--- config.mk ---
export PLATFORM = asap7
export DESIGN_NAME = cv_dac_ramp
export DESIGN_NICKNAME = d
export VERILOG_FILES = /design/src/rtl/cv_dac_ramp.sv
export SDC_FILE = /design/constraint.sdc
export NUM_CORES = 1
export LEC_CHECK = 0
export BUFFER_PORTS_ARGS = -buffer_cell BUFx4_ASAP7_75t_R
export CAP_MARGIN = 20
export CORE_ASPECT_RATIO = 0.7
export CORE_MARGIN = 1.2
export CORE_UTILIZATION = 61
export CORNER = TC
export CTS_CLUSTER_DIAMETER = 25
export DETAILED_ROUTE_END_ITERATION = 16
export GPL_TIMING_DRIVEN = 0
export PLACE_DENSITY = 0.83
export SYNTH_ARGS = -nofsm -noshare
export SYNTH_HDL_FRONTEND = slang
export SYNTH_SLANG_ARGS = --single-unit
--- constraint.sdc ---
# times in ps, capacitances in fF
create_clock -name clk -period 610 [get_ports clk]
set_input_delay 61 -clock clk [delete_from_list [all_inputs] [get_ports clk]]
set_output_delay 61 -clock clk [all_outputs]
set_load 2 [all_outputs]
--- src/rtl/cv_dac_ramp.sv ---
// Slew-limited CV-loop DAC sequencer: ramps the DAC code toward a firmware target
// in tick-paced steps and runs VBUS discharge after a downward ramp.
module cv_dac_ramp #(
   parameter int DW  = 10,
   parameter int TW  = 8,
   parameter int DTO = 200
) (
   input  logic          clk,
   input  logic          rst,
   input  logic          i_tick,
   input  logic [DW-1:0] i_tgt,
   input  logic          i_tgt_wr,
   input  logic [3:0]    i_step,
   input  logic [TW-1:0] i_intv,
   input  logic          i_abort,
   input  logic          i_vo_hi,
   output logic [DW-1:0] o_dac,
   output logic          o_dischg,
   output logic          o_busy,
   output logic          o_done,
   output logic          o_dis_to,
   output logic [2:0]    o_state
);

   // state  | meaning
   // IDLE   | no ramp in progress, code held
   // UP     | stepping code upward toward target
   // DN     | stepping code downward toward target
   // DSCHG  | discharge enabled until VBUS falls or timeout
   // SETTLE | waiting one step period before reporting done
   typedef enum logic [2:0] {
      IDLE   = 3'd0,
      UP     = 3'd1,
      DN     = 3'd2,
      DSCHG  = 3'd3,
      SETTLE = 3'd4
   } state_t;

   localparam logic [TW-1:0] DTO_M1 = TW'(DTO - 1);

   state_t        state;
   logic [DW-1:0] tgt;
   logic [TW-1:0] cnt;
   logic [TW-1:0] dcnt;

   logic                 step_ev;
   logic [DW:0]          step_eff;
   logic [DW:0]          sum;
   logic signed [DW+1:0] diff;
   logic                 up_hit;
   logic                 dn_hit;

   always_comb begin
      step_ev  = i_tick && (cnt == '0);
      step_eff = (i_step == 4'd0) ? (DW+1)'(1) : (DW+1)'(i_step);
      sum      = {1'b0, o_dac} + step_eff;
      // one guard bit beyond the sum so a large step below zero stays negative
      diff     = $signed({2'b00, o_dac}) - $signed({1'b0, step_eff});
      up_hit   = (sum >= {1'b0, tgt});
      dn_hit   = (diff <= $signed({2'b00, tgt}));
   end

   always_ff @(posedge clk) begin
      if (rst) begin
         state    <= IDLE;
         o_dac    <= '0;
         tgt      <= '0;
         cnt      <= '0;
         dcnt     <= '0;
         o_dischg <= 1'b0;
         o_done   <= 1'b0;
         o_dis_to <= 1'b0;
      end else begin
         o_done <= 1'b0;

         if (i_tgt_wr && !(i_abort && state != IDLE))
            cnt <= i_intv;
         else if (i_tick)
            cnt <= (cnt == '0) ? i_intv : cnt - 1'b1;

         if (i_abort && state != IDLE) begin
            state    <= IDLE;
            o_dischg <= 1'b0;
         end else if (i_tgt_wr) begin
            tgt      <= i_tgt;
            o_dis_to <= 1'b0;
            o_dischg <= 1'b0;
            if (i_tgt > o_dac)      state <= UP;
            else if (i_tgt < o_dac) state <= DN;
            else                    state <= SETTLE;
         end else begin
            case (state)
               UP: if (step_ev) begin
                  if (up_hit) begin
                     o_dac <= tgt;
                     state <= SETTLE;
                  end else begin
                     o_dac <= sum[DW-1:0];
                  end
               end
               DN: if (step_ev) begin
                  if (dn_hit) begin
                     o_dac    <= tgt;
                     state    <= DSCHG;
                     dcnt     <= '0;
                     o_dischg <= 1'b1;
                  end else begin
                     o_dac <= diff[DW-1:0];
                  end
               end
               DSCHG: begin
                  if (!i_vo_hi) begin
                     state    <= SETTLE;
                     o_dischg <= 1'b0;
                  end else if (i_tick) begin
                     if (dcnt == DTO_M1) begin
                        o_dis_to <= 1'b1;
                        state    <= SETTLE;
                        o_dischg <= 1'b0;
                     end
                     dcnt <= dcnt + 1'b1;
                  end
               end
               SETTLE: if (step_ev) begin
                  state  <= IDLE;
                  o_done <= 1'b1;
               end
               default: state <= IDLE;
            endcase
         end
      end
   end

   assign o_busy  = (state != IDLE);
   assign o_state = state;

endmodule

==> results of run 1 <==
[cell families (layout without fill, tap and decap cells)]
kind of cell	count (synthesis)	after routing	share of synthesized area
xor gates and xnor gates	34	34	0.0916
DFF	42	42	0.205
adders and majority gates	18	18	0.0419
AOI/OAI and AO/OA	144	144	0.299
buffers and inverters	85	136	0.0916
and+or+nand+nor	172	172	0.271
[sequential cells by signal (all words and copies together), names as in the netlist]
signal	count
o_dischg	1
dcnt	8
o_dac	10
o_done	1
o_dis_to	1
cnt	8
tgt	10
o_state	3
[cell usage after synthesis (4+ instances only)]
cell type,number
OAI21x1,10
INVx2,5
AND2x2,30
DFFHQNx1,42
NAND2x1,32
OR3x1,30
BUFx6f,5
AND5x1,6
NOR2x1,12
INVx1,50
XNOR2x2,23
OR4x1,9
AOI221x1,6
AO32x1,11
AOI211x1,6
OA211x2,34
BUFx2,15
AND3x1,26
AO21x1,17
XOR2x2,9
AOI21x1,12
AO221x1,12
OR5x1,4
MAJx2,16
OR2x2,15
OA21x2,23
[final cells by class]
| cell class | instances | area [um2] |
|---|---|---|
| Buffer | 29 | 2.90 |
| Clock buffer | 8 | 0.860 |
| Fill cell | 509 | 28.5 |
| Inverter | 56 | 2.58 |
| Multi-Input combinational cell | 368 | 42.1 |
| Sequential cell | 42 | 12.2 |
| Tap cell | 60 | 1.75 |
| Timing Repair Buffer | 43 | 4.39 |
[power by group through the flow]
stage / clock (mW) / sequential (mW) / combinational, mW
final: 0.0512 / 0.0959 / 0.121
after global placement: 0 / 0.0992 / 0.118
after floorplan: 0 / 0.0984 / 0.100
after detailed placement: 0 / 0.0994 / 0.119
after global routing: 0.0544 / 0.0963 / 0.126
after CTS: 0.0517 / 0.0958 / 0.120
[how the worst max path moves through the flow]
stage	slack, ps	endpoint	from
final	39	o_dac[6]$_SDFFE_PP0P_	o_dac[0]$_SDFFE_PP0P_
after CTS	43	o_dac[6]$_SDFFE_PP0P_	o_dac[0]$_SDFFE_PP0P_
after global routing	23	o_dac[6]$_SDFFE_PP0P_	o_dac[0]$_SDFFE_PP0P_
after floorplan	59	o_dac[6]$_SDFFE_PP0P_	i_step[2]
after global placement	6	o_dac[6]$_SDFFE_PP0P_	i_step[2]
after detailed placement	-1	o_dac[6]$_SDFFE_PP0P_	i_step[2]
[stage by stage]
| stage | hold WS (ps) | TNS [ps] | total power [mW] | setup WS, ps |
|---|---|---|---|---|
| 6_report | 27.6 | 0 | 0.268 | 39.4 |
| 5_1_grt | 25.4 | 0 | 0.276 | 23.0 |
| 4_1_cts | 26.5 | 0 | 0.267 | 43.3 |
| 3_5_place_dp | 60.2 | -1.13 | 0.219 | -1.13 |
| 3_3_place_gp | 59.0 | 0 | 0.217 | 5.92 |
| 2_1_floorplan | 56.6 | 0 | 0.199 | 59.5 |
[per-layer routing]
metal | wire length (um) | track usage | up-vias
M7 | 0 | 0 | -
M6 | 0 | 0 | 0
M5 | 26 | 0.0160 | 0
M4 | 163 | 0.0279 | 32
M3 | 585 | 0.190 | 368
M2 | 531 | 0.275 | 2641
M1 | - | - | 1873
[worst register-to-register path, stage delays in order, from the launching register on]
cell,delay [ps]
DFFHQNx1,57
BUFx6f,26
INVx2,15
OAI21x1,28
FAx1,59
NOR2x2,24
AO221x1,35
OA211x2,39
OA21x2,33
OR5x1,50
AOI221x1,16
AND5x1,46
OA21x2,30
AO21x2,25
BUFx6f,21
AND3x1,30
OA31x2,29
==> reports/qor.yml, run 1 <==
outcome:
  status: "finished clean"
pwr:
  p_leak_nw: 63.3
  internal-power_uw: 174
  switchingPower_uw: 93.9
  vdd_drop_max_mv: 1.55
  clockPowerShare: 0.191
  p_sw_frac: 0.350
  seqPwrFrac: 0.358
  power_frac_comb: 0.451
  cellPowerDensity_mw_per_mm2: 4010
critical_path:
  reg2reg_from: "o_dac[0]$_SDFFE_PP0P_"
  path_max_fanout: 10
  worst_setup_path_end_kind: "flop"
  crit_chain: "BUFx6f, INVx2, OAI21x1, FAx1, NOR2x2, AO221x1, OA211x2, OA21x2, OR5x1, AOI221x1, AND5x1, OA21x2, AO21x2, BUFx6f, AND3x1, OA31x2"
  r2r_end: "o_dac[6]$_SDFFE_PP0P_"
  r2r_cells: 16
  worstPathArrival_ps: 619
  crit_buf_inv: 3
  cp.required_ps: 658
  startpoint_type: "flop"
  path_depth: 16
  crit_family: "compound AO/OA/AOI/OAI gates"
  reg2reg_slack_ps: 39
  max_stage_delay_ps: 58
  criticalPathCategory: "flop to flop"
  cp_slowest_cell: "FAx1"
hold_path:
  hold_class: "input port to flop"
  hold_end: "cnt[7]$_SDFFE_PP0P_"
  hp-start: "i_intv[7]"
  hold-path-cell-count: 3
yosys:
  synth.top_cell.area_share: 0.205
  synth-warning-count: 1
  synth_nets: 525
  seq_area_frac_synth: 0.205
  syn_avg_cell_area_um2: 0.121
  synth_cells: 495
  synth_area_um2: 59.8
  ys_ff_latch: 42
  ys_dominant_reg_cell: "DFFHQNx1"
  synth_area_leaders: "DFFHQNx1 (20%), OA211x2 (6.6%), XNOR2x2 (6.2%)"
  yosys.area.top_type: "DFFHQNx1"
  async_reset_ff_frac: 0
  ys_types: 45
layout:
  post-route-util: 0.701
  layout_common_cells: "INVx1 (50), BUFx4 (50), DFFHQNx1 (42), OA211x2 (34), NAND2x1 (32)"
  insertedDiodeCount: 0
  drive_gt1_frac: 0.454
  nets: 575
  final_area_um2: 66.8
  areaGrowthSynthToFinish_pct: 11.7
  fin_cells: 606
sta:
  fin_crit_ps: 571
  hold_viol_final: 0
  relSlewSlack: 0.580
  slew_violations: 0
  finalCritPeriodShare: 0.935
  rsz0062_at_grt: "no"
  tightestPinTransition_ps: 134
  fmax_mhz: 1750
  final-setup-viol-count: 0
  fin_skew_ps: 3.04
floorplan:
  io_pins: 45
  rows: 30
  fp.dieH_um: 10.7
  core_um2: 95.4
  start_util: 0.628
  die_w_um: 14.2
  die_area_um2: 152
run:
  drv_cap: 0
cts:
  cts_root_buffer: "BUFx4"
  cts_buffer_depth: 2
  clkTransAtPathRegs_ps: 25
  numCtsBuffers: 5
  clock_sinks: 42
  h-tree-depth: 2
  hold_buffers: 0
  cts_setup_buffers: 0
  clk_latency_ps: 57
  ctsResizeCount: 0
  cts_tree: "done"
route:
  routed_via_density: 8.11
  route.detailed.drc: 0
  firstDrtPassIters: 4
  wire_per_inst_um: 2.16
  drt-total-wl_um: 1310
  ant_nets: 0
  vias: 4914
  dr.first_iter.drc_count: 198
place:
  port_buffers: 43
  dp.cells: 598
  gp_congestion: 0.579
  placed_cell_area_um2: 66.0
  hpwl_um: 1030
global_routing:
  grt_pass1_vias: 4259
  grt_pass1_wl_um: 2060
  track_usage: 0.105
  grt_overflow: 0
  grt_max_degree: 13
No activity file was read; power rests on OpenSTA's default activity.
==> run 2, diff against run 1 <==
- clock period: 610 -> 550 ps (I/O delays scaled with it)
==> run 2 against run 1 <==
Against the previous run:
- worst setup slack worse by 25 ps
- sequential share of layout area down 0.22 points
- sequential cell count unchanged
- final cell count up 1.7%
- die area unchanged
- fmax up 6.6%
- clock power up 11%
- routed wire length up 0.23%
- global-route usage about the same
- critical path depth up 1
- largest cell class unchanged
- largest power group unchanged
==> reports/qor.yml, run 2 (synthesized netlist as in run 1, its figures left out) <==
outcome:
  status: "finished clean"
floorplan:
  fp.dieH_um: 10.7
  start_util: 0.628
  io_pins: 45
  rows: 30
  core_um2: 95.4
  die_w_um: 14.2
  die_area_um2: 152
layout:
  post-route-util: 0.710
  fin_cells: 616
  reg_top3: "o_dac (10), tgt (10)"
  layout_common_cells: "INVx1 (50), BUFx4 (50), DFFHQNx1 (41), OA211x2 (34), NAND2x1 (32)"
  fillers: 506
  areaGrowthSynthToFinish_pct: 13.2
  insertedDiodeCount: 0
  drive_gt1_frac: 0.466
  nets: 585
  seqCellArea_um2: 12.3
  multi_input_area_um2: 42.1
sta:
  fmax_mhz: 1870
  fin_crit_ps: 535
  relSlewSlack: 0.774
  fin_skew_ps: 3.21
  hold_viol_final: 0
  slew_violations: 0
  finalCritPeriodShare: 0.973
  tightestPinTransition_ps: 72.4
  holdWs_ps: 21.1
  final-setup-viol-count: 0
place:
  hpwl_um: 1030
  dp.cells: 598
  port_buffers: 43
  gp_congestion: 0.579
pwr:
  vdd_drop_max_mv: 1.72
  p_leak_nw: 65.1
  cellPowerDensity_mw_per_mm2: 4420
global_routing:
  grt_pass1_vias: 4281
  track_usage: 0.105
  grt_pass1_wl_um: 2070
  grt_overflow: 0
  grt_max_degree: 13
cts:
  cts_root_buffer: "BUFx4"
  clkTransAtPathRegs_ps: 26
  cts_tree: "done"
  cts_buffer_depth: 2
  hold_buffers: 0
  numCtsBuffers: 5
  clock_sinks: 42
  h-tree-depth: 2
  clk_latency_ps: 57
critical_path:
  startpoint_type: "flop"
  r2r_end: "o_dac[6]$_SDFFE_PP0P_"
  path_max_fanout: 10
  reg2reg_slack_ps: 15
  criticalPathCategory: "flop to flop"
  crit_start: "o_dac[0]$_SDFFE_PP0P_"
  worstPathArrival_ps: 584
  r2r_cells: 17
  reg2reg_from: "o_dac[0]$_SDFFE_PP0P_"
  cp.required_ps: 598
  worst_setup_path_end_kind: "flop"
hold_path:
  hp-start: "i_intv[7]"
  hold-path-cell-count: 3
  hold_end: "cnt[7]$_SDFFE_PP0P_"
  hold_class: "input port to flop"
route:
  route.detailed.drc: 0
  vias: 4948
  drt-total-wl_um: 1310
  wire_per_inst_um: 2.13
  routed_via_density: 8.03
  firstDrtPassIters: 4
  ant_nets: 0
  dr.first_iter.drc_count: 190
run:
  drv_cap: 0
==> run 2: worst max-delay path by stage <==
stage	to	slack [ps]
finish	o_dac[6]$_SDFFE_PP0P_	15
CTS	o_dac[6]$_SDFFE_PP0P_	10
global placement	o_dac[6]$_SDFFE_PP0P_	-48
global route	o_dac[6]$_SDFFE_PP0P_	-0.5
detailed placement	o_dac[6]$_SDFFE_PP0P_	-55
floorplan	o_dac[6]$_SDFFE_PP0P_	5
==> run 2: what timing repair did <==
item / in CTS / in global routing
endpoints found under the setup margin: 11 / 17
pin swaps: 1 / 4
resized for setup: 0 / 2
setup buffers: 3 / 7
hold endpoints to repair: 0 / 0
==> run 2: area by class of cell <==
class	count	area share
multi-input cells	368	0.622
clock buffers	8	0.0127
inverters	56	0.0383
plain buffers	29	0.0428
flip-flops and latches	42	0.181
well taps	60	0.0258
repair buffers	53	0.0777
==> run 2: metal layers <==
metal | global-route usage | routed length, um | up-vias
M7 | 0 | 0 | -
M6 | 0 | 0 | 0
M5 | 0.0160 | 25 | 0
M1 | - | - | 1893
M2 | 0.276 | 516 | 2620
M4 | 0.0279 | 176 | 33
M3 | 0.192 | 590 | 402
==> run 2: per-stage QoR <==
stage	TNS, ps	area (um2)	total power, mW	worst slack [ps]
final	0	67.7	0.299	14.6
after floorplan	0	59.8	0.220	5.50
after detailed placement	-717	66.0	0.242	-55.1
after global routing	-0.525	67.7	0.309	-0.525
after global placement	-619	66.0	0.241	-48.1
after CTS	0	67.1	0.297	9.71
==> run 2: where the power goes <==
| part | internal [mW] | switching (mW) |
|---|---|---|
| Clock | 0.0264 | 0.0306 |
| Sequential | 0.0994 | 0.00691 |
| Combinational | 0.0686 | 0.0671 |
==> run 2: worst max-delay path, stage by stage (launching register included) <==
cell	delay, ps
DFFHQNx1	57
BUFx6f	24
INVx3	11
OAI21x1	16
FAx1	25
BUFx3	31
NOR2x2	12
AO221x1	31
OA211x2	39
OA21x2	33
OR5x1	49
AOI221x1	16
AND5x1	46
OA21x2	29
AO21x2	25
BUFx6f	21
AND3x1	27
OA31x2	29
